This design was run with modified .lib files in place of the original ASAP7 PDK's. Gate delays, capacitances and power were changed (see the excerpt below), so these are not the results of the original ASAP7. The PDK's .lef, .gds and wire RC files are unchanged.

`src/rtl/sv_uart_rx_packer_if.sv`:
```
// sv_uart_rx_packer_if: AXI-Stream bundle carrying packed receive words
interface sv_uart_rx_packer_if #(
    parameter int DATA_WIDTH = 24
);
    logic [DATA_WIDTH-1:0] tdata;
    logic                  tvalid;
    logic                  tready;
    modport master (output tdata, output tvalid, input tready);
    modport slave  (input tdata, input tvalid, output tready);
endinterface

```
`src/rtl/sv_uart_rx_packer.sv`:
```
// sv_uart_rx_packer: 8N1 receiver packing consecutive bytes MSB-first into AXI-Stream words
module sv_uart_rx_packer #(
    parameter int DATA_WIDTH   = 24,
    parameter int RX_PIPE      = 3,
    parameter int TIMEOUT_BITS = 20
) (
    input  logic                iclk,
    input  logic                irst_n,
    input  logic                irx,
    input  logic [15:0]         idivider,
    sv_uart_rx_packer_if.master m_axis,
    output logic                oframe_err,
    output logic                ooverrun,
    output logic                otimeout,
    output logic                obusy
);
    localparam int WORDS_NUM = DATA_WIDTH / 8;
    localparam int IW        = $clog2(WORDS_NUM);
    localparam int TW        = $clog2(TIMEOUT_BITS + 1);

    typedef enum logic [1:0] {IDLE, START, DATA, STOP} state_t;

    state_t                state;
    logic [RX_PIPE-1:0]    sync;
    logic                  rx_s;
    logic [15:0]           div;
    logic [15:0]           cnt;
    logic [15:0]           pcnt;
    logic [TW-1:0]         tcnt;
    logic [2:0]            bitn;
    logic [7:0]            sh;
    logic [IW-1:0]         idx;
    logic [DATA_WIDTH-1:0] word;
    logic [DATA_WIDTH-1:0] word_next;

    assign rx_s      = sync[RX_PIPE-1];
    assign word_next = {word[DATA_WIDTH-9:0], sh};
    assign obusy     = (state != IDLE) || (idx != '0);

    // metastability guard on the serial line, idles high
    always_ff @(posedge iclk or negedge irst_n) begin
        if (!irst_n) sync <= '1;
        else         sync <= {sync[RX_PIPE-2:0], irx};
    end

    // bit FSM, byte packer, idle timeout and single-entry output register
    always_ff @(posedge iclk or negedge irst_n) begin
        if (!irst_n) begin
            state         <= IDLE;
            div           <= '0;
            cnt           <= '0;
            pcnt          <= '0;
            tcnt          <= '0;
            bitn          <= '0;
            sh            <= '0;
            idx           <= '0;
            word          <= '0;
            m_axis.tdata  <= '0;
            m_axis.tvalid <= 1'b0;
            oframe_err    <= 1'b0;
            ooverrun      <= 1'b0;
            otimeout      <= 1'b0;
        end else begin
            oframe_err <= 1'b0;
            ooverrun   <= 1'b0;
            otimeout   <= 1'b0;
            if (m_axis.tvalid && m_axis.tready) m_axis.tvalid <= 1'b0;
            case (state)
                IDLE: begin
                    if (!rx_s) begin
                        state <= START;
                        cnt   <= 16'd1;
                        div   <= (idivider < 16'd4) ? 16'd4 : idivider;
                        pcnt  <= '0;
                        tcnt  <= '0;
                    end else if (idx != '0) begin
                        if (pcnt == div - 16'd1) begin
                            pcnt <= '0;
                            if (tcnt == TW'(TIMEOUT_BITS - 1)) begin
                                otimeout <= 1'b1;
                                idx      <= '0;
                                tcnt     <= '0;
                            end else begin
                                tcnt <= tcnt + 1'b1;
                            end
                        end else begin
                            pcnt <= pcnt + 16'd1;
                        end
                    end else begin
                        pcnt <= '0;
                        tcnt <= '0;
                    end
                end
                START: begin
                    if (cnt == (div >> 1)) begin
                        state <= rx_s ? IDLE : DATA;
                        cnt   <= 16'd1;
                        bitn  <= '0;
                    end else begin
                        cnt <= cnt + 16'd1;
                    end
                end
                DATA: begin
                    if (cnt == div) begin
                        sh   <= {rx_s, sh[7:1]};
                        cnt  <= 16'd1;
                        bitn <= bitn + 1'b1;
                        if (bitn == 3'd7) state <= STOP;
                    end else begin
                        cnt <= cnt + 16'd1;
                    end
                end
                STOP: begin
                    if (cnt == div) begin
                        state <= IDLE;
                        if (!rx_s) begin
                            oframe_err <= 1'b1;
                            idx        <= '0;
                        end else begin
                            word <= word_next;
                            if (idx == IW'(WORDS_NUM - 1)) begin
                                idx <= '0;
                                if (!m_axis.tvalid || m_axis.tready) begin
                                    m_axis.tdata  <= word_next;
                                    m_axis.tvalid <= 1'b1;
                                end else begin
                                    ooverrun <= 1'b1;
                                end
                            end else begin
                                idx <= idx + 1'b1;
                            end
                        end
                    end else begin
                        cnt <= cnt + 16'd1;
                    end
                end
                default: state <= IDLE;
            endcase
        end
    end
endmodule

```
`src/flat_wrapper.sv`:
```
// flat-port wrapper written by rule: the top's interface ports become plain ports
module sv_uart_rx_packer_flat 
#(
    parameter int DATA_WIDTH   = 24,
    parameter int RX_PIPE      = 3,
    parameter int TIMEOUT_BITS = 20
)
  (iclk, irst_n, irx, idivider, oframe_err, ooverrun, otimeout, obusy, m_axis_tdata, m_axis_tvalid, m_axis_tready);
  sv_uart_rx_packer_if #(.DATA_WIDTH(DATA_WIDTH)) m_axis_i ();
  input  logic iclk;
  input  logic irst_n;
  input  logic irx;
  input  logic [15:0] idivider;
  output logic oframe_err;
  output logic ooverrun;
  output logic otimeout;
  output logic obusy;
  output wire logic [$bits(m_axis_i.tdata)-1:0] m_axis_tdata;
  output wire logic [$bits(m_axis_i.tvalid)-1:0] m_axis_tvalid;
  input wire logic [$bits(m_axis_i.tready)-1:0] m_axis_tready;
  assign m_axis_tdata = m_axis_i.tdata;
  assign m_axis_tvalid = m_axis_i.tvalid;
  assign m_axis_i.tready = m_axis_tready;
  sv_uart_rx_packer #(.DATA_WIDTH(DATA_WIDTH), .RX_PIPE(RX_PIPE), .TIMEOUT_BITS(TIMEOUT_BITS)) u_core (.iclk(iclk), .irst_n(irst_n), .irx(irx), .idivider(idivider), .m_axis(m_axis_i), .oframe_err(oframe_err), .ooverrun(ooverrun), .otimeout(otimeout), .obusy(obusy));
endmodule
```
`config.mk`:
```
export PLATFORM = asap7
export DESIGN_NAME = sv_uart_rx_packer_flat
export DESIGN_NICKNAME = d
export VERILOG_FILES = /design/src/rtl/sv_uart_rx_packer_if.sv /design/src/rtl/sv_uart_rx_packer.sv /design/src/flat_wrapper.sv
export SDC_FILE = /design/constraint.sdc
export NUM_CORES = 1
export LEC_CHECK = 0
export BC_NLDM_LIB_FILES = /design/modified/asap7sc7p5t_AO_RVT_FF_nldm_211120.lib /design/modified/asap7sc7p5t_INVBUF_RVT_FF_nldm_220122.lib /design/modified/asap7sc7p5t_OA_RVT_FF_nldm_211120.lib /design/modified/asap7sc7p5t_SIMPLE_RVT_FF_nldm_211120.lib /design/modified/asap7sc7p5t_SEQ_RVT_FF_nldm_220123.lib
export BUFFER_PORTS_ARGS = -buffer_cell BUFx2_ASAP7_75t_R
export CAP_MARGIN = 20
export CORE_MARGIN = 0.75
export CORE_UTILIZATION = 62
export CORNER = BC
export CTS_BUF_LIST = BUFx8_ASAP7_75t_R
export CTS_CLUSTER_SIZE = 10
export DETAILED_ROUTE_END_ITERATION = 12
export GPL_TIMING_DRIVEN = 0
export PLACE_DENSITY = 0.82
export SLEW_MARGIN = 25
export SYNTH_ARGS = -nofsm -noshare
export SYNTH_HDL_FRONTEND = slang
export SYNTH_SLANG_ARGS = --single-unit
```
`constraint.sdc`:
```
# times in ps, capacitances in fF
create_clock -name iclk -period 580 [get_ports iclk]
set_clock_uncertainty 20 [all_clocks]
set_input_delay 29 -clock iclk [delete_from_list [all_inputs] [get_ports iclk]]
set_output_delay 29 -clock iclk [all_outputs]
set_load 0.5 [all_outputs]
```
`asap7_excerpts/config.mk`:
```
# Excerpt of asap7/config.mk
# The design's config.mk overrides what is set with ?=.
export DONT_USE_CELLS          = *x1p*_ASAP7* *xp*_ASAP7*
export DONT_USE_CELLS          += SDF* ICG*
export MIN_ROUTING_LAYER       ?= M2
export MIN_CLK_ROUTING_LAYER   ?= M4
export MAX_ROUTING_LAYER       ?= M7
```
`asap7_excerpts/tech.lef`:
```
# Excerpt of asap7/lef/asap7_tech_1x_201209.lef
LAYER M2
  TYPE ROUTING ;
  DIRECTION HORIZONTAL ;
  WIDTH 0.018 ;
  PITCH 0.045 0.036 ;
END M2
LAYER M3
  TYPE ROUTING ;
  DIRECTION VERTICAL ;
  PITCH 0.036 ;
  WIDTH 0.018 ;
END M3
LAYER M4
  TYPE ROUTING ;
  DIRECTION HORIZONTAL ;
  PITCH 0.048 ;
  WIDTH 0.024 ;
END M4
LAYER M5
  TYPE ROUTING ;
  DIRECTION VERTICAL ;
  PITCH 0.048 ;
  WIDTH 0.024 ;
END M5
LAYER M6
  TYPE ROUTING ;
  DIRECTION HORIZONTAL ;
  PITCH 0.064 ;
  WIDTH 0.032 ;
END M6
LAYER M7
  TYPE ROUTING ;
  DIRECTION VERTICAL ;
  PITCH 0.064 ;
  WIDTH 0.032 ;
  TYPE ROUTING ;
  DIRECTION VERTICAL ;
END M7
# Excerpt of asap7/lef/asap7sc7p5t_28_R_1x_220121a.lef
SITE asap7sc7p5t
  CLASS CORE ;
  SIZE 0.054 BY 0.270 ;
END asap7sc7p5t
```
`asap7_excerpts/setRC.tcl`:
```
# Excerpt of asap7/setRC.tcl
# kohm/um and fF/um, for estimates until the routed wires are extracted.
set_layer_rc -layer M2 -resistance 4.62311E-02 -capacitance 1.84542E-01
set_layer_rc -layer M3 -resistance 3.63251E-02 -capacitance 1.53955E-01
set_layer_rc -layer M4 -resistance 2.03083E-02 -capacitance 1.89434E-01
set_layer_rc -layer M5 -resistance 1.93005E-02 -capacitance 1.71593E-01
set_layer_rc -layer M6 -resistance 1.18619E-02 -capacitance 1.76146E-01
set_layer_rc -layer M7 -resistance 1.25311E-02 -capacitance 1.47030E-01
set_wire_rc -signal -resistance 3.23151E-02 -capacitance 1.73323E-01
set_wire_rc -clock -resistance 5.13971E-02 -capacitance 1.44549E-01
```
`asap7_excerpts/modified/cells.lib`:
```
/* modified .lib (not the original values) */
/* An excerpt, not the whole library; the values are the modified ones that the flow read. It holds,
   for a selection of cell families, the type with the most instances after synthesis of the first
   run. Some cells of the worst setup path after layout of the first run are included. Delay tables
   are given for some arcs of that path, cut to the rows and columns near its slews and loads. Where
   several tables fit an arc's edges, the slowest sets its delay; tables that set no delay on this
   path are left out. The other tables are samples, cut to their first index points. All files have
   the units and conditions of the first. Other cells, attributes and tables are omitted. */
/* /design/modified/asap7sc7p5t_AO_RVT_FF_nldm_211120.lib (modified) */
library (asap7sc7p5t_AO_RVT_FF_nldm_211120) {
  delay_model : table_lookup;
  capacitive_load_unit (1,ff);
  leakage_power_unit : "1pW";
  time_unit : "1ps";
  voltage_unit : "1V";
  nom_voltage : 0.77;
  lu_table_template (delay_template_7x7_x1) {
    variable_1 : input_net_transition;
    variable_2 : total_output_net_capacitance;
  }
  cell (AO21x1_ASAP7_75t_R) {
    area : 0.08748;
    leakage_power () {
      value : 104.159;
    }
    pin (Y) {
      direction : output;
      function : "(A1 * A2) + (B)";
      timing () {
        related_pin : "B";
        timing_sense : positive_unate;
        timing_type : combinational;
        when : "(!A1 * A2)";
        cell_fall (delay_template_7x7_x1) {
          index_1 ("5, 10");
          index_2 ("2.88, 5.76");
          values ( \
            "36.8919, 49.0677", \
            "38.8372, 51.0317" \
          );
        }
      }
    }
    pin (A1) {
      direction : input;
      capacitance : 0.613808;
      rise_capacitance : 0.613808;
      fall_capacitance : 0.605481;
    }
    pin (A2) {
      direction : input;
      capacitance : 0.627831;
      rise_capacitance : 0.627831;
      fall_capacitance : 0.627661;
    }
    pin (B) {
      direction : input;
      capacitance : 0.628118;
      rise_capacitance : 0.62055;
      fall_capacitance : 0.628118;
    }
  }
}
/* /design/modified/asap7sc7p5t_INVBUF_RVT_FF_nldm_220122.lib (modified) */
library (asap7sc7p5t_INVBUF_RVT_FF_nldm_211120) {
  lu_table_template (delay_template_7x7_x1) {
    variable_1 : input_net_transition;
    variable_2 : total_output_net_capacitance;
  }
  cell (BUFx2_ASAP7_75t_R) {
    area : 0.0729;
    leakage_power () {
      value : 117.421;
    }
    pin (Y) {
      direction : output;
      function : "A";
      timing () {
        related_pin : "A";
        timing_sense : positive_unate;
        timing_type : combinational;
        cell_fall (delay_template_7x7_x1) {
          index_1 ("40, 80");
          index_2 ("2.88, 5.76, 11.52");
          values ( \
            "43.9581, 50.7756, 62.9353", \
            "55.7981, 62.8034, 75.2997" \
          );
        }
      }
    }
    pin (A) {
      direction : input;
      capacitance : 0.669369;
      rise_capacitance : 0.669369;
      fall_capacitance : 0.668979;
    }
  }
  cell (INVx1_ASAP7_75t_R) {
    area : 0.04374;
    leakage_power () {
      value : 25.1145;
    }
    pin (Y) {
      direction : output;
      function : "!A";
      timing () {
        related_pin : "A";
        timing_sense : negative_unate;
        timing_type : combinational;
        cell_rise (delay_template_7x7_x1) {
          index_1 ("5, 10, 20");
          index_2 ("0.72, 1.44");
          values ( \
            "7.97949, 11.0136", \
            "10.2503, 13.5972", \
            "13.4638, 17.9096" \
          );
        }
      }
    }
    pin (A) {
      direction : input;
      capacitance : 0.820459;
      rise_capacitance : 0.820414;
      fall_capacitance : 0.820459;
    }
  }
}
/* /design/modified/asap7sc7p5t_OA_RVT_FF_nldm_211120.lib (modified) */
library (asap7sc7p5t_OA_RVT_FF_nldm_211120) {
  lu_table_template (delay_template_7x7_x1) {
    variable_1 : input_net_transition;
    variable_2 : total_output_net_capacitance;
  }
  cell (OA21x2_ASAP7_75t_R) {
    area : 0.10206;
    leakage_power () {
      value : 108.922;
    }
    pin (Y) {
      direction : output;
      function : "(A1 * B) + (A2 * B)";
      timing () {
        related_pin : "A1";
        timing_sense : positive_unate;
        timing_type : combinational;
        cell_rise (delay_template_7x7_x1) {
          index_1 ("5, 10, 20");
          index_2 ("1.44, 2.88, 5.76");
          values ( \
            "17.3581, 20.1666, 24.9774", \
            "18.9801, 21.7892, 26.5962", \
            "22.0898, 24.87, 29.6672" \
          );
        }
      }
    }
    pin (A1) {
      direction : input;
      capacitance : 0.507053;
      rise_capacitance : 0.500298;
      fall_capacitance : 0.507053;
    }
    pin (A2) {
      direction : input;
      capacitance : 0.531762;
      rise_capacitance : 0.531762;
      fall_capacitance : 0.531705;
    }
    pin (B) {
      direction : input;
      capacitance : 0.521783;
      rise_capacitance : 0.521783;
      fall_capacitance : 0.515987;
    }
  }
}
/* /design/modified/asap7sc7p5t_SIMPLE_RVT_FF_nldm_211120.lib (modified) */
library (asap7sc7p5t_SIMPLE_RVT_FF_nldm_250407) {
  lu_table_template (delay_template_7x7) {
    variable_1 : input_net_transition;
    variable_2 : total_output_net_capacitance;
  }
  power_lut_template (power_template_7x7) {
    variable_1 : input_transition_time;
    variable_2 : total_output_net_capacitance;
  }
  cell (AND2x2_ASAP7_75t_R) {
    area : 0.08748;
    cell_leakage_power : 111.495;
    leakage_power () {
      value : 111.495;
    }
    pin (Y) {
      direction : output;
      function : "(A * B)";
      internal_power () {
        related_pin : "B";
        rise_power (power_template_7x7) {
          index_1 ("5, 10, 20");
          index_2 ("1.44, 2.88, 5.76");
          values ( \
            "0.375358, 0.387893, 0.399957", \
            "0.369682, 0.380639, 0.393924", \
            "0.362539, 0.369316, 0.383547" \
          );
        }
      }
    }
    pin (A) {
      direction : input;
      capacitance : 0.554216;
      rise_capacitance : 0.554216;
      fall_capacitance : 0.543151;
    }
    pin (B) {
      direction : input;
      capacitance : 0.565471;
      rise_capacitance : 0.564616;
      fall_capacitance : 0.565471;
    }
  }
  cell (AND3x1_ASAP7_75t_R) {
    area : 0.08748;
    pin (Y) {
      direction : output;
      function : "(A * B * C)";
      timing () {
        related_pin : "C";
        timing_sense : positive_unate;
        timing_type : combinational;
        cell_fall (delay_template_7x7) {
          index_1 ("20, 40");
          index_2 ("0.72, 1.44");
          values ( \
            "15.9746, 17.9579", \
            "20.0091, 22.0642" \
          );
        }
      }
    }
    pin (A) {
      direction : input;
      capacitance : 0.640256;
      rise_capacitance : 0.639374;
      fall_capacitance : 0.640256;
    }
    pin (B) {
      direction : input;
      capacitance : 0.600198;
      rise_capacitance : 0.600198;
      fall_capacitance : 0.58925;
    }
    pin (C) {
      direction : input;
      capacitance : 0.632509;
      rise_capacitance : 0.632509;
      fall_capacitance : 0.620808;
    }
  }
  cell (NAND2x1_ASAP7_75t_R) {
    area : 0.08748;
    cell_leakage_power : 61.3392;
    leakage_power () {
      value : 61.3392;
    }
    pin (Y) {
      direction : output;
      function : "(!A) + (!B)";
      timing () {
        related_pin : "A";
        timing_sense : negative_unate;
        timing_type : combinational;
        cell_rise (delay_template_7x7) {
          index_1 ("5, 10, 20");
          index_2 ("0.72, 1.44");
          values ( \
            "14.0364, 17.6605", \
            "17.0031, 20.6488", \
            "22.2527, 26.5905" \
          );
        }
      }
    }
    pin (A) {
      direction : input;
      capacitance : 1.12214;
      rise_capacitance : 1.12214;
      fall_capacitance : 1.08712;
    }
    pin (B) {
      direction : input;
      capacitance : 1.12377;
      rise_capacitance : 1.1221;
      fall_capacitance : 1.12377;
    }
  }
  cell (NOR2x1_ASAP7_75t_R) {
    area : 0.08748;
    cell_leakage_power : 61.4697;
    leakage_power () {
      value : 61.4697;
    }
    pin (Y) {
      direction : output;
      function : "(!A * !B)";
      timing () {
        related_pin : "A";
        timing_sense : negative_unate;
        timing_type : combinational;
        cell_rise (delay_template_7x7) {
          index_1 ("5, 10, 20");
          index_2 ("0.72, 1.44");
          values ( \
            "7.68816, 9.82867", \
            "9.06912, 11.278", \
            "10.8482, 13.4818" \
          );
        }
      }
    }
    pin (A) {
      direction : input;
      capacitance : 1.18749;
      rise_capacitance : 1.1475;
      fall_capacitance : 1.18749;
    }
    pin (B) {
      direction : input;
      capacitance : 1.20357;
      rise_capacitance : 1.20357;
      fall_capacitance : 1.20143;
    }
  }
  cell (OR3x1_ASAP7_75t_R) {
    area : 0.08748;
    cell_leakage_power : 44.4121;
    leakage_power () {
      value : 44.4121;
    }
    pin (Y) {
      direction : output;
      function : "(A) + (B) + (C)";
    }
    pin (A) {
      direction : input;
      capacitance : 0.62101;
      rise_capacitance : 0.62101;
      fall_capacitance : 0.619844;
    }
    pin (B) {
      direction : input;
      capacitance : 0.582528;
      rise_capacitance : 0.571387;
      fall_capacitance : 0.582528;
    }
    pin (C) {
      direction : input;
      capacitance : 0.613955;
      rise_capacitance : 0.601505;
      fall_capacitance : 0.613955;
    }
  }
  cell (OR4x1_ASAP7_75t_R) {
    area : 0.10206;
    pin (Y) {
      direction : output;
      function : "(A) + (B) + (C) + (D)";
      timing () {
        related_pin : "B";
        timing_sense : positive_unate;
        timing_type : combinational;
        cell_fall (delay_template_7x7) {
          index_1 ("10, 20");
          index_2 ("0.72, 1.44");
          values ( \
            "46.1624, 51.5396", \
            "50.165, 55.5287" \
          );
        }
      }
    }
    pin (A) {
      direction : input;
      capacitance : 0.624084;
      rise_capacitance : 0.624084;
      fall_capacitance : 0.622611;
    }
    pin (B) {
      direction : input;
      capacitance : 0.582963;
      rise_capacitance : 0.572037;
      fall_capacitance : 0.582963;
    }
    pin (C) {
      direction : input;
      capacitance : 0.581717;
      rise_capacitance : 0.569683;
      fall_capacitance : 0.581717;
    }
    pin (D) {
      direction : input;
      capacitance : 0.598921;
      rise_capacitance : 0.585836;
      fall_capacitance : 0.598921;
    }
  }
  cell (TIEHIx1_ASAP7_75t_R) {
    area : 0.04374;
    cell_leakage_power : 0.717822;
    leakage_power () {
      value : 0.717822;
    }
    pin (H) {
      direction : output;
      function : "1";
    }
  }
  cell (XNOR2x2_ASAP7_75t_R) {
    area : 0.16038;
    cell_leakage_power : 128.123;
    leakage_power () {
      value : 128.123;
    }
    pin (Y) {
      direction : output;
      function : "(A * B) + (!A * !B)";
      internal_power () {
        related_pin : "B";
        rise_power (power_template_7x7) {
          index_1 ("5, 10");
          index_2 ("1.44, 2.88, 5.76");
          values ( \
            "0.832819, 0.845962, 0.857116", \
            "0.824863, 0.83722, 0.849056" \
          );
        }
      }
    }
    pin (A) {
      direction : input;
      capacitance : 1.09306;
      rise_capacitance : 1.08659;
      fall_capacitance : 1.09306;
    }
    pin (B) {
      direction : input;
      capacitance : 1.02448;
      rise_capacitance : 1.02448;
      fall_capacitance : 0.927399;
    }
  }
  cell (XOR2x2_ASAP7_75t_R) {
    area : 0.16038;
    pin (Y) {
      direction : output;
      function : "(A * !B) + (!A * B)";
      timing () {
        related_pin : "A";
        timing_sense : positive_unate;
        timing_type : combinational;
        when : "!B";
        cell_fall (delay_template_7x7) {
          index_1 ("80, 160, 320");
          index_2 ("1.44, 2.88, 5.76");
          values ( \
            "48.1606, 51.7955, 57.6437", \
            "62.4378, 66.4542, 72.6259", \
            "83.6633, 88.0858, 94.889" \
          );
        }
      }
    }
    pin (A) {
      direction : input;
      capacitance : 1.00578;
      rise_capacitance : 0.927906;
      fall_capacitance : 1.00578;
    }
    pin (B) {
      direction : input;
      capacitance : 1.09256;
      rise_capacitance : 1.09256;
      fall_capacitance : 1.08595;
    }
  }
}
/* /design/modified/asap7sc7p5t_SEQ_RVT_FF_nldm_220123.lib (modified) */
library (asap7sc7p5t_SEQ_RVT_FF_nldm_220123) {
  lu_table_template (delay_template_7x7) {
    variable_1 : input_net_transition;
    variable_2 : total_output_net_capacitance;
  }
  power_lut_template (passive_power_template_7x1) {
    variable_1 : input_transition_time;
  }
  cell (DFFASRHQNx1_ASAP7_75t_R) {
    area : 0.37908;
    leakage_power () {
      value : 118.216;
    }
    pin (QN) {
      direction : output;
      function : "IQN";
      timing () {
        related_pin : "CLK";
        timing_sense : non_unate;
        timing_type : rising_edge;
        cell_fall (delay_template_7x7) {
          index_1 ("10, 20, 40");
          index_2 ("2.88, 5.76, 11.52");
          values ( \
            "89.3448, 107.161, 135.901", \
            "94.5333, 112.35, 141.086", \
            "102.188, 120.019, 148.772" \
          );
        }
      }
    }
    pin (CLK) {
      direction : input;
      capacitance : 0.437742;
      rise_capacitance : 0.437742;
      fall_capacitance : 0.437573;
      internal_power () {
        when : "(!D * !RESETN * !SETN * !QN)";
        rise_power (passive_power_template_7x1) {
          index_1 ("5, 10, 20");
          values ( \
            "0.257565, 0.253838, 0.250228" \
          );
        }
      }
    }
    pin (D) {
      direction : input;
      capacitance : 0.542383;
      rise_capacitance : 0.542383;
      fall_capacitance : 0.539845;
    }
    pin (RESETN) {
      direction : input;
      capacitance : 0.698531;
      rise_capacitance : 0.698531;
      fall_capacitance : 0.696264;
    }
    pin (SETN) {
      direction : input;
      capacitance : 1.01308;
      rise_capacitance : 1.01104;
      fall_capacitance : 1.01308;
    }
    ff (IQN,IQNN) {
      clear : "!SETN";
      clocked_on : "CLK";
      next_state : "!D";
      preset : "!RESETN";
    }
  }
}
```
The following results are with the modified .lib, not the original.
# Word-level counts from Yosys, hierarchy flattened
# Index checks and enable logic that the tools add are counted.
# op_classes
n_addsub	6
n_lt_le_gt_ge	1
eq_ne	20
muxes	50
bitwise_logic	1
n_reduce_logical	18
# op_table
operator	n
two-way mux 16 bit	8
case mux 16 bit (4 select lines)	1
adder 16 x 1 -> 16 bit (second input constant)	2
equality test 16 bit	2
two-way mux 2 bit	13
two-way mux 5 bit	4
two-way mux 1 bit	19
equality test 16 x 15 -> 1 bit	1
< comparator 16 x 3 -> 1 bit (second input constant)	1
!= test 2 x 1 -> 1 bit (second input constant)	8
subtractor 16 x 1 -> 16 bit (second input constant)	1
AND reduction 5 bit	2
case mux 2 bit (4 select lines)	1
AND reduction 2 bit	4
nonzero test 2 bit	4
equality test 2 bit (second input constant)	3
two-way mux 3 bit	2
case mux 3 bit (2 select lines)	1
AND reduction 3 bit	2
AND reduction 6 bit	1
adder 5 x 1 -> 5 bit (second input constant)	1
equality test 5 bit (second input constant)	1
!= test 2 bit (second input constant)	2
case mux 2 bit (2 select lines)	1
10 further kinds	11
# totals
register_bits	115
in_bits	20
out_inout_bits	29
wordCells	111

# Logic depth before layout (Yosys ltp)
# Gate-level depths: netlist of the first run.
# depth
depth_word	7
mapped_depth	11
depth_no_buf	8

# Least setup slack after synthesis of the first run
# No wires, ideal clock.
# synth_timing
kind	register to register
start	register u_core.div[5]
end	register u_core.cnt[11]
arrival_time_ps	495.8
t_required_ps	550.5
path_slack_ps	54.7
stages_incl_launch_ff	10
path_buffers	1
period_less_slack_ps	525.3
path_cell_list	DFFASRHQNx1 -> XOR2x2 -> OR4x1 -> OR5x1 -> OR4x1 -> AND3x1 -> AO21x1 -> OR3x1 -> BUFx2 -> AND2x2
# synth_via
elab_chain_cells	3
elab_cells_between_ends	7
classes_between	eq/ne: 3; mux: 3; reduce/logical: 1
# synth_rtl
element	line_no	text
from (decl)	sv_uart_rx_packer.sv:26	logic [15:0] div;
from (signal assigned)	sv_uart_rx_packer.sv:73	div <= (idivider < 16'd4) ? 16'd4 : idivider;
equality test 16 bit / equality test 16 x 15 -> 1 bit (equally long branches)	sv_uart_rx_packer.sv:104, sv_uart_rx_packer.sv:114, sv_uart_rx_packer.sv:95	
two-way mux 16 bit, or another cell as far along	sv_uart_rx_packer.sv:104	if (cnt == div) begin
case mux 16 bit (4 select lines) / AND reduction 2 bit (equally long branches)	-	
to (signal assigned)	sv_uart_rx_packer.sv:100	cnt <= cnt + 16'd1;
to (signal assigned)	sv_uart_rx_packer.sv:110	cnt <= cnt + 16'd1;
to (signal assigned)	sv_uart_rx_packer.sv:134	cnt <= cnt + 16'd1;
to (decl)	sv_uart_rx_packer.sv:27	logic [15:0] cnt;
# Parallel ways exist; a longest one is shown, timed or not.
# A chain may end at the register's enable or synchronous reset.

# Worst setup path in the final report of the first run
# layout_timing
start	register u_core.div[6]
end	register u_core.cnt[1]
# Same word-level chain as after synthesis.

# Use of the excerpt's cells after synthesis of the first run
# synth_cells_by_type
lib_cell	n	area_um2
DFFASRHQNx1	115	43.594
INVx1	64	2.799
AND2x2	54	4.724
NAND2x1	40	3.499
AND3x1	39	3.412
OA21x2	34	3.470
XNOR2x2	33	5.293
AO21x1	31	2.712
XOR2x2	24	3.849
OR3x1	22	1.925
OR4x1	21	2.143
NOR2x1	21	1.837
BUFx2	19	1.385
TIEHIx1	1	0.044
other types (19)	98	11.766
all cells	616	92.452

# Worst setup path after layout of the first run, arc by arc
# Extracted parasitics: loads include the wires, and delays are computed at the effective capacitance, not at the whole load.
# layout_path_start
kind	register to register
launch_clk_at_ps	89.6
# layout_path_arcs
lib_cell	arc	edges	input_wire_delay_ps	in_slew_ps	load_fF	arc_delay_ps	t_out_ps
DFFASRHQNx1	CLK to QN	rise to fall	0.0	19.1	6.64	115.8	205.4
XOR2x2	A to Y	fall to fall	1.3	85.4	0.71	47.3	254.0
OR4x1	B to Y	fall to fall	0.1	12.0	0.84	47.8	301.8
OR5x1	A to Y	fall to fall	0.1	19.4	0.76	53.0	354.9
OR4x1	A to Y	fall to fall	0.1	21.1	2.53	59.9	414.9
AND3x1	C to Y	fall to fall	0.4	36.6	0.82	19.6	434.9
AO21x1	B to Y	fall to fall	0.1	7.7	4.08	42.6	477.7
OR3x1	C to Y	fall to fall	0.8	43.5	5.17	70.9	549.3
BUFx2	A to Y	fall to fall	1.2	60.6	7.22	59.8	610.3
AND2x2	A to Y	fall to fall	0.7	39.9	0.67	23.8	634.9
# layout_path_end
arrival_time_ps	634.9
t_required_ps	642.7
path_slack_ps	7.8

The following results are with the modified .lib, not the original.
==> results of run 1 <==
[sequential cells by signal, summed over array words and instances (netlist names), 2 cells and up]
name / cells
u_core.state: 2
u_core.word: 16
u_core.sync: 3
u_core.cnt: 16
u_core.sh: 8
u_core.m_axis.tdata: 24
u_core.bitn: 3
u_core.tcnt: 5
u_core.pcnt: 16
u_core.idx: 2
u_core.div: 16
[final cells by class]
cell class | instances | area (um^2) | area share
well taps | 90 | 2.62 | 0.0230
plain buffers | 21 | 1.68 | 0.0147
repair buffers | 122 | 9.71 | 0.0851
clock inverters | 12 | 0.758 | 0.00665
inverters | 64 | 2.81 | 0.0247
clock buffers | 20 | 3.50 | 0.0307
multi-input cells | 415 | 44.3 | 0.389
tie cells | 115 | 5.03 | 0.0441
flip-flops and latches | 115 | 43.6 | 0.382
[cells in the final DEF, fill, tap and decap left out, types with 2 or more instances in the layout]
cell type	n
XNOR2x2	33
BUFx2	127
BUFx3	11
INVx1	66
DFFASRHQNx1	115
NAND2x1	40
OR3x1	22
BUFx8	20
OR4x1	21
AO22x1	3
INVx2	4
INVx3	5
AND4x1	12
OR5x1	7
AOI211x1	4
XOR2x2	24
OAI21x1	15
AO32x1	3
NOR2x1	21
NOR3x1	2
AND5x1	5
AND3x1	39
OR2x2	8
BUFx6f	2
TIEHIx1	115
AO21x1	31
AND2x2	54
OAI22x1	2
AOI21x1	28
OA21x2	34
[Yosys cell counts (3+ instances only)]
| cell | count | area, um^2 |
|---|---|---|
| XOR2x2 | 24 | 3.85 |
| AND4x1 | 12 | 1.22 |
| AOI21x1 | 28 | 3.27 |
| AND5x1 | 5 | 0.583 |
| AOI211x1 | 4 | 0.700 |
| OA21x2 | 34 | 3.47 |
| XNOR2x2 | 33 | 5.29 |
| INVx1 | 64 | 2.80 |
| AO21x1 | 31 | 2.71 |
| AND2x2 | 54 | 4.72 |
| OR4x1 | 21 | 2.14 |
| NAND2x1 | 40 | 3.50 |
| NOR2x1 | 21 | 1.84 |
| DFFASRHQNx1 | 115 | 43.6 |
| OAI21x1 | 15 | 1.75 |
| OR5x1 | 7 | 0.816 |
| OR3x1 | 22 | 1.92 |
| BUFx2 | 19 | 1.39 |
| AO22x1 | 3 | 0.394 |
| AO32x1 | 3 | 0.350 |
| AND3x1 | 39 | 3.41 |
| OR2x2 | 8 | 0.700 |
[worst max-delay path, stage by stage, from the launching register on]
cell	delay (ps)
DFFASRHQNx1	116
XOR2x2	47
OR4x1	48
OR5x1	53
OR4x1	60
AND3x1	20
AO21x1	43
OR3x1	71
BUFx2	60
AND2x2	24
[layer usage]
metal	wire [um]	part of all wire
M4	142	0.079
M6	0	0
M5	43	0.024
M3	983	0.55
M7	0	0
M2	623	0.35
[cell families (layout without fill, tap and decap cells)]
kind of cell | Yosys count | count (layout) | share of synthesized area
DFF | 115 | 115 | 0.472
AOI/OAI and AO/OA | 125 | 125 | 0.149
xor gates and xnor gates | 57 | 57 | 0.0989
buffers and inverters | 85 | 239 | 0.0484
other | 1 | 115 | 0.000473
and+or+nand+nor | 233 | 233 | 0.232
[repair_timing]
action,in CTS,in global routing
setup buffers,4,7
setup endpoints to repair,1,10
hold endpoints to repair,96,0
resized for setup,0,1
cloned,0,0
hold buffers,61,0
[path summary, 6_finish.rpt]
kind	depth (start not counted)	slack [ps]	end
worst max-delay path	9	8	u_core.cnt[1]
worst min-delay path	5	4	u_core.sync[0]
worst max register to register	9	8	u_core.cnt[1]
worst min register to register	1	41	u_core.sync[1]
max in group asynchronous	6	442	u_core.pcnt[7]
min in group asynchronous	5	9	u_core.m_axis.tdata[10]
[power breakdown]
part	total (mW)	switching, mW	internal [mW]
logic	0.350	0.181	0.170
registers	0.219	0.0468	0.173
clock network	0.242	0.118	0.124
total	0.812	0.346	0.466
[stage by stage]
step,setup TNS [ps],setup WS (ps),util,total power [mW]
after floorplan,0,54.7,-,0.479
final,0,7.77,0.769,0.812
after CTS,0,4.78,0.765,0.794
after global routing,-0.619,-0.619,0.769,0.840
after detailed placement,0,8.05,0.704,0.526
after global placement,0,11.6,0.698,0.519
==> impl_metrics.env, run 1 <==
export IMPL_status="completed"
export IMPL_hp_start="irx"
export IMPL_first_pass_iters=4
export IMPL_min_period_ps=572
export IMPL_synth_flop_cell="DFFASRHQNx1"
export IMPL_worstPathArrival_ps=635
export IMPL_die_h_um=13.7
export IMPL_io_pins=49
export IMPL_post_route_cell_area_um2=114
export IMPL_fillers=658
export IMPL_die_area_um2=188
export IMPL_cts_root_buf="BUFx8"
export IMPL_hpwl_um=1240
export IMPL_rows=45
export IMPL_clk_latency_ps=92
export IMPL_critPathKind="flop to flop"
export IMPL_syn_to_final_growth_pct=23.4
export IMPL_dpl_cell_count=870
export IMPL_cp_max_fo=10
export IMPL_grt_start_max_net_pins=47
export IMPL_vias=6599
export IMPL_fmax_mhz=1750
export IMPL_power_leakage_nw=58.8
export IMPL_ys_warn_count=1
export IMPL_netlist_area_um2=92.5
export IMPL_slew_viol_final=0
export IMPL_globalRoutem2Util=0.259
export IMPL_peakVddDrop_uv=2420
export IMPL_final_cells=974
export IMPL_cellPowerDensity_nw_per_um2=7120
export IMPL_drc=0
export IMPL_critical_path_required_ps=643
export IMPL_worst_slew_pin_transition_ps=165
export IMPL_use_m3=0.265
export IMPL_core_area_um2=148
export IMPL_track_usage=0.121
export IMPL_reg2reg_from="u_core.div[6]"
export IMPL_nets=891
export IMPL_wl_um=1790
export IMPL_die_x_um=13.7
export IMPL_cap_violations=0
export IMPL_globalplace_congestion=0.586
export IMPL_cts_buffers_inserted=17
export IMPL_synthDistinctLibCells=33
export IMPL_portBuffers=48
export IMPL_grt_pass1_vias=6154
export IMPL_crit_start="u_core.div[6]"
export IMPL_htree_levels=4
export IMPL_hold_ws_ps=3.68
export IMPL_hold_violations=0
export IMPL_diodes=0
export IMPL_cts_tree="done"
export IMPL_grt_busiest_layer="M3"
export IMPL_start_kind="flop"
export IMPL_synth_area_per_cell_um2=0.150
export IMPL_drt_iter0_drc=153
export IMPL_worstSetupEndpointType="flop"
export IMPL_slew_headroom=0.483
export IMPL_ys_ff_latch=115
export IMPL_path_clk_slew_ps=20
export IMPL_ys_async_sr_fraction=1.00
export IMPL_wire_per_inst_um=1.84
export IMPL_hp_class="primary input to flop"
export IMPL_synth_seq_area_share=0.472
export IMPL_ant_nets=0
export IMPL_initial_core_util=0.624
export IMPL_min_period_over_period=0.987
export IMPL_drive_gt1_frac=0.373
export IMPL_via_per_inst=6.78
export IMPL_cts_sinks=115
export IMPL_post_synth_inst_count=616
export IMPL_placed_cell_area_um2=104
export IMPL_grt_pass1_wl_um=2950
export IMPL_overflow=0
export IMPL_setup_viol=0
export IMPL_grt_use_m4=0.0293
export IMPL_clock_path_buffers=2
(Power assumes the default switching activity.)
==> run 2, diff against run 1 <==
--- a/config.mk
+++ b/config.mk
@@ -16,6 +16,7 @@
 export DETAILED_ROUTE_END_ITERATION = 12
 export GPL_TIMING_DRIVEN = 0
 export PLACE_DENSITY = 0.82
+export RECOVER_POWER = 100
 export SLEW_MARGIN = 25
 export SYNTH_ARGS = -nofsm -noshare
 export SYNTH_HDL_FRONTEND = slang
The following results are with the modified .lib, not the original.
==> run 2 against run 1 <==
Compared with the run above:
- sequential cell count did not move
- clock-buffer cell count is the same
- wire length up 0.67%
- largest power group unchanged
- largest cell class unchanged
- sequential power is essentially flat
- register-to-register slack better by 2 ps
- worst setup slack improved by 2.1 ps
- combinational power hardly changed
- clock power about the same
==> impl_metrics.env, run 2 (synthesis results as in run 1) <==
export IMPL_status="completed"
export IMPL_vias=6672
export IMPL_wire_per_inst_um=1.85
export IMPL_cp_max_fo=10
export IMPL_rsz0062_at_grt="false"
export IMPL_min_period_over_period=0.983
export IMPL_die_x_um=13.7
export IMPL_crit_path_top_delay_cell="DFFASRHQNx1"
export IMPL_clock_path_buffers=2
export IMPL_hold_violations=0
export IMPL_initial_core_util=0.624
export IMPL_grt_start_max_net_pins=47
export IMPL_hp_class="primary input to flop"
export IMPL_start_kind="flop"
export IMPL_final_cells=974
export IMPL_dpl_cell_count=870
export IMPL_post_route_cell_area_um2=113
export IMPL_track_usage=0.121
export IMPL_fmax_mhz=1750
export IMPL_wl_m4_um=140
export IMPL_setup_tns_ps=0
export IMPL_regMostFlops="u_core.m_axis.tdata"
export IMPL_cap_violations=0
export IMPL_ant_nets=0
export IMPL_fin_ws_ps=9.84
export IMPL_first_pass_iters=4
export IMPL_wl_um=1800
export IMPL_htree_levels=4
export IMPL_syn_to_final_growth_pct=22.7
export IMPL_slew_headroom=0.264
export IMPL_overflow=0
export IMPL_setup_viol=0
export IMPL_place_ws_ps=8.05
export IMPL_portBuffers=48
export IMPL_peakVddDrop_uv=2420
export IMPL_critPathMaxStageDelay_ps=115
export IMPL_cp_cell_sequence="XOR2x2, OR4x1, OR5x1, OR4x1, AND3x1, AO21x1, OR3x1, BUFx2, AND2x2"
export IMPL_wl_m2_um=626
export IMPL_cts_buffers_inserted=17
export IMPL_drt_iter0_drc=163
export IMPL_diodes=0
export IMPL_cpMostUsedCell="OR4x1"
export IMPL_globalplace_congestion=0.586
export IMPL_grt_pass1_wl_um=2950
export IMPL_slew_viol_final=0
export IMPL_path_clk_slew_ps=20
export IMPL_cellPowerDensity_nw_per_um2=7150
export IMPL_nets=891
export IMPL_drive_gt1_frac=0.373
export IMPL_layout_common_cells="BUFx2 (130), DFFASRHQNx1 (115), TIEHIx1 (115), INVx1 (66), AND2x2 (54)"
export IMPL_placed_cell_area_um2=104
export IMPL_reg2reg_slack_ps=10
export IMPL_die_area_um2=188
export IMPL_die_h_um=13.7
export IMPL_largest_reg_flops=24
export IMPL_cts_root_buf="BUFx8"
export IMPL_cts_tree="done"
export IMPL_worst_slew_pin_transition_ps=235
export IMPL_drc=0
export IMPL_core_area_um2=148
export IMPL_min_period_ps=570
export IMPL_wl_m3_um=991
export IMPL_worstPathArrival_ps=634
export IMPL_power_leakage_nw=57.8
export IMPL_critical_path_required_ps=643
export IMPL_hpwl_um=1240
export IMPL_mostFrequentLayoutCell="BUFx2"
export IMPL_via_per_inst=6.85
export IMPL_worstSetupEndpointType="flop"
export IMPL_critPathKind="flop to flop"
export IMPL_rows=45
export IMPL_clk_latency_ps=91
export IMPL_io_pins=49
export IMPL_grt_pass1_vias=6154
export IMPL_cts_sinks=115
export IMPL_fin_util=0.765
run 2: through the flow:
| stage | power, mW | hold slack (ps) |
|---|---|---|
| 2_1_floorplan | 0.479 | -38.7 |
| 3_3_place_gp | 0.519 | 10.3 |
| 3_5_place_dp | 0.526 | 10.4 |
| 4_1_cts | 0.794 | 1.96 |
| 5_1_grt | 0.838 | 3.69 |
| 6_report | 0.811 | 2.69 |
run 2: worst max-delay path, delay by kind of cell, from the launching register on:
family / cells / cell delay, ps
buffers and inverters: 1 / 60
AND/OR/NAND/NOR: 6 / 274
AO/OA/AOI/OAI: 1 / 43
flip-flops: 1 / 115
XOR/XNOR: 1 / 47
run 2: path summary, 6_finish.rpt:
path                           startpoint  cells after the start                      end
setup / recovery            u_core.div[6]                      9            u_core.cnt[1]
hold / removal                        irx                      5           u_core.sync[0]
setup reg to reg            u_core.div[6]                      9            u_core.cnt[1]
hold reg to reg            u_core.sync[0]                      1           u_core.sync[1]
max in group asynchronous          irst_n                      6            u_core.div[6]
min in group asynchronous          irst_n                      5  u_core.m_axis.tdata[11]
run 2: metal layers:
layer / share of wire / vias up / global-route usage
M6: 0 / 0 / 0
M3: 0.55 / 404 / 0.265
M7: 0 / - / 0
M1: - / 2484 / -
M4: 0.078 / 48 / 0.0293
M5: 0.025 / 2 / 0.0344
M2: 0.35 / 3734 / 0.259
run 2: repair_timing:
item | in CTS | in global routing
setup endpoints to repair | 1 | 10
setup buffers | 4 | 7
hold buffers | 61 | 0
gates resized for setup | 0 | 1
cloned | 0 | 0
endpoints found under the hold margin | 96 | 0
run 2: area by class of cell:
class | count | area [um^2]
clock inverter | 12 | 0.758
multi-input combinational | 415 | 44.3
timing repair buffer | 122 | 9.07
buffer | 21 | 1.68
sequential | 115 | 43.6
tie | 115 | 5.03
tap | 90 | 2.62
clock buffer | 20 | 3.50
inverter | 64 | 2.81
fill | 665 | 34.9
run 2: power by group:
group | internal, mW | switching (mW) | total, mW
logic | 0.168 | 0.181 | 0.349
clock network | 0.124 | 0.119 | 0.243
registers | 0.173 | 0.0467 | 0.219
total | 0.465 | 0.347 | 0.811
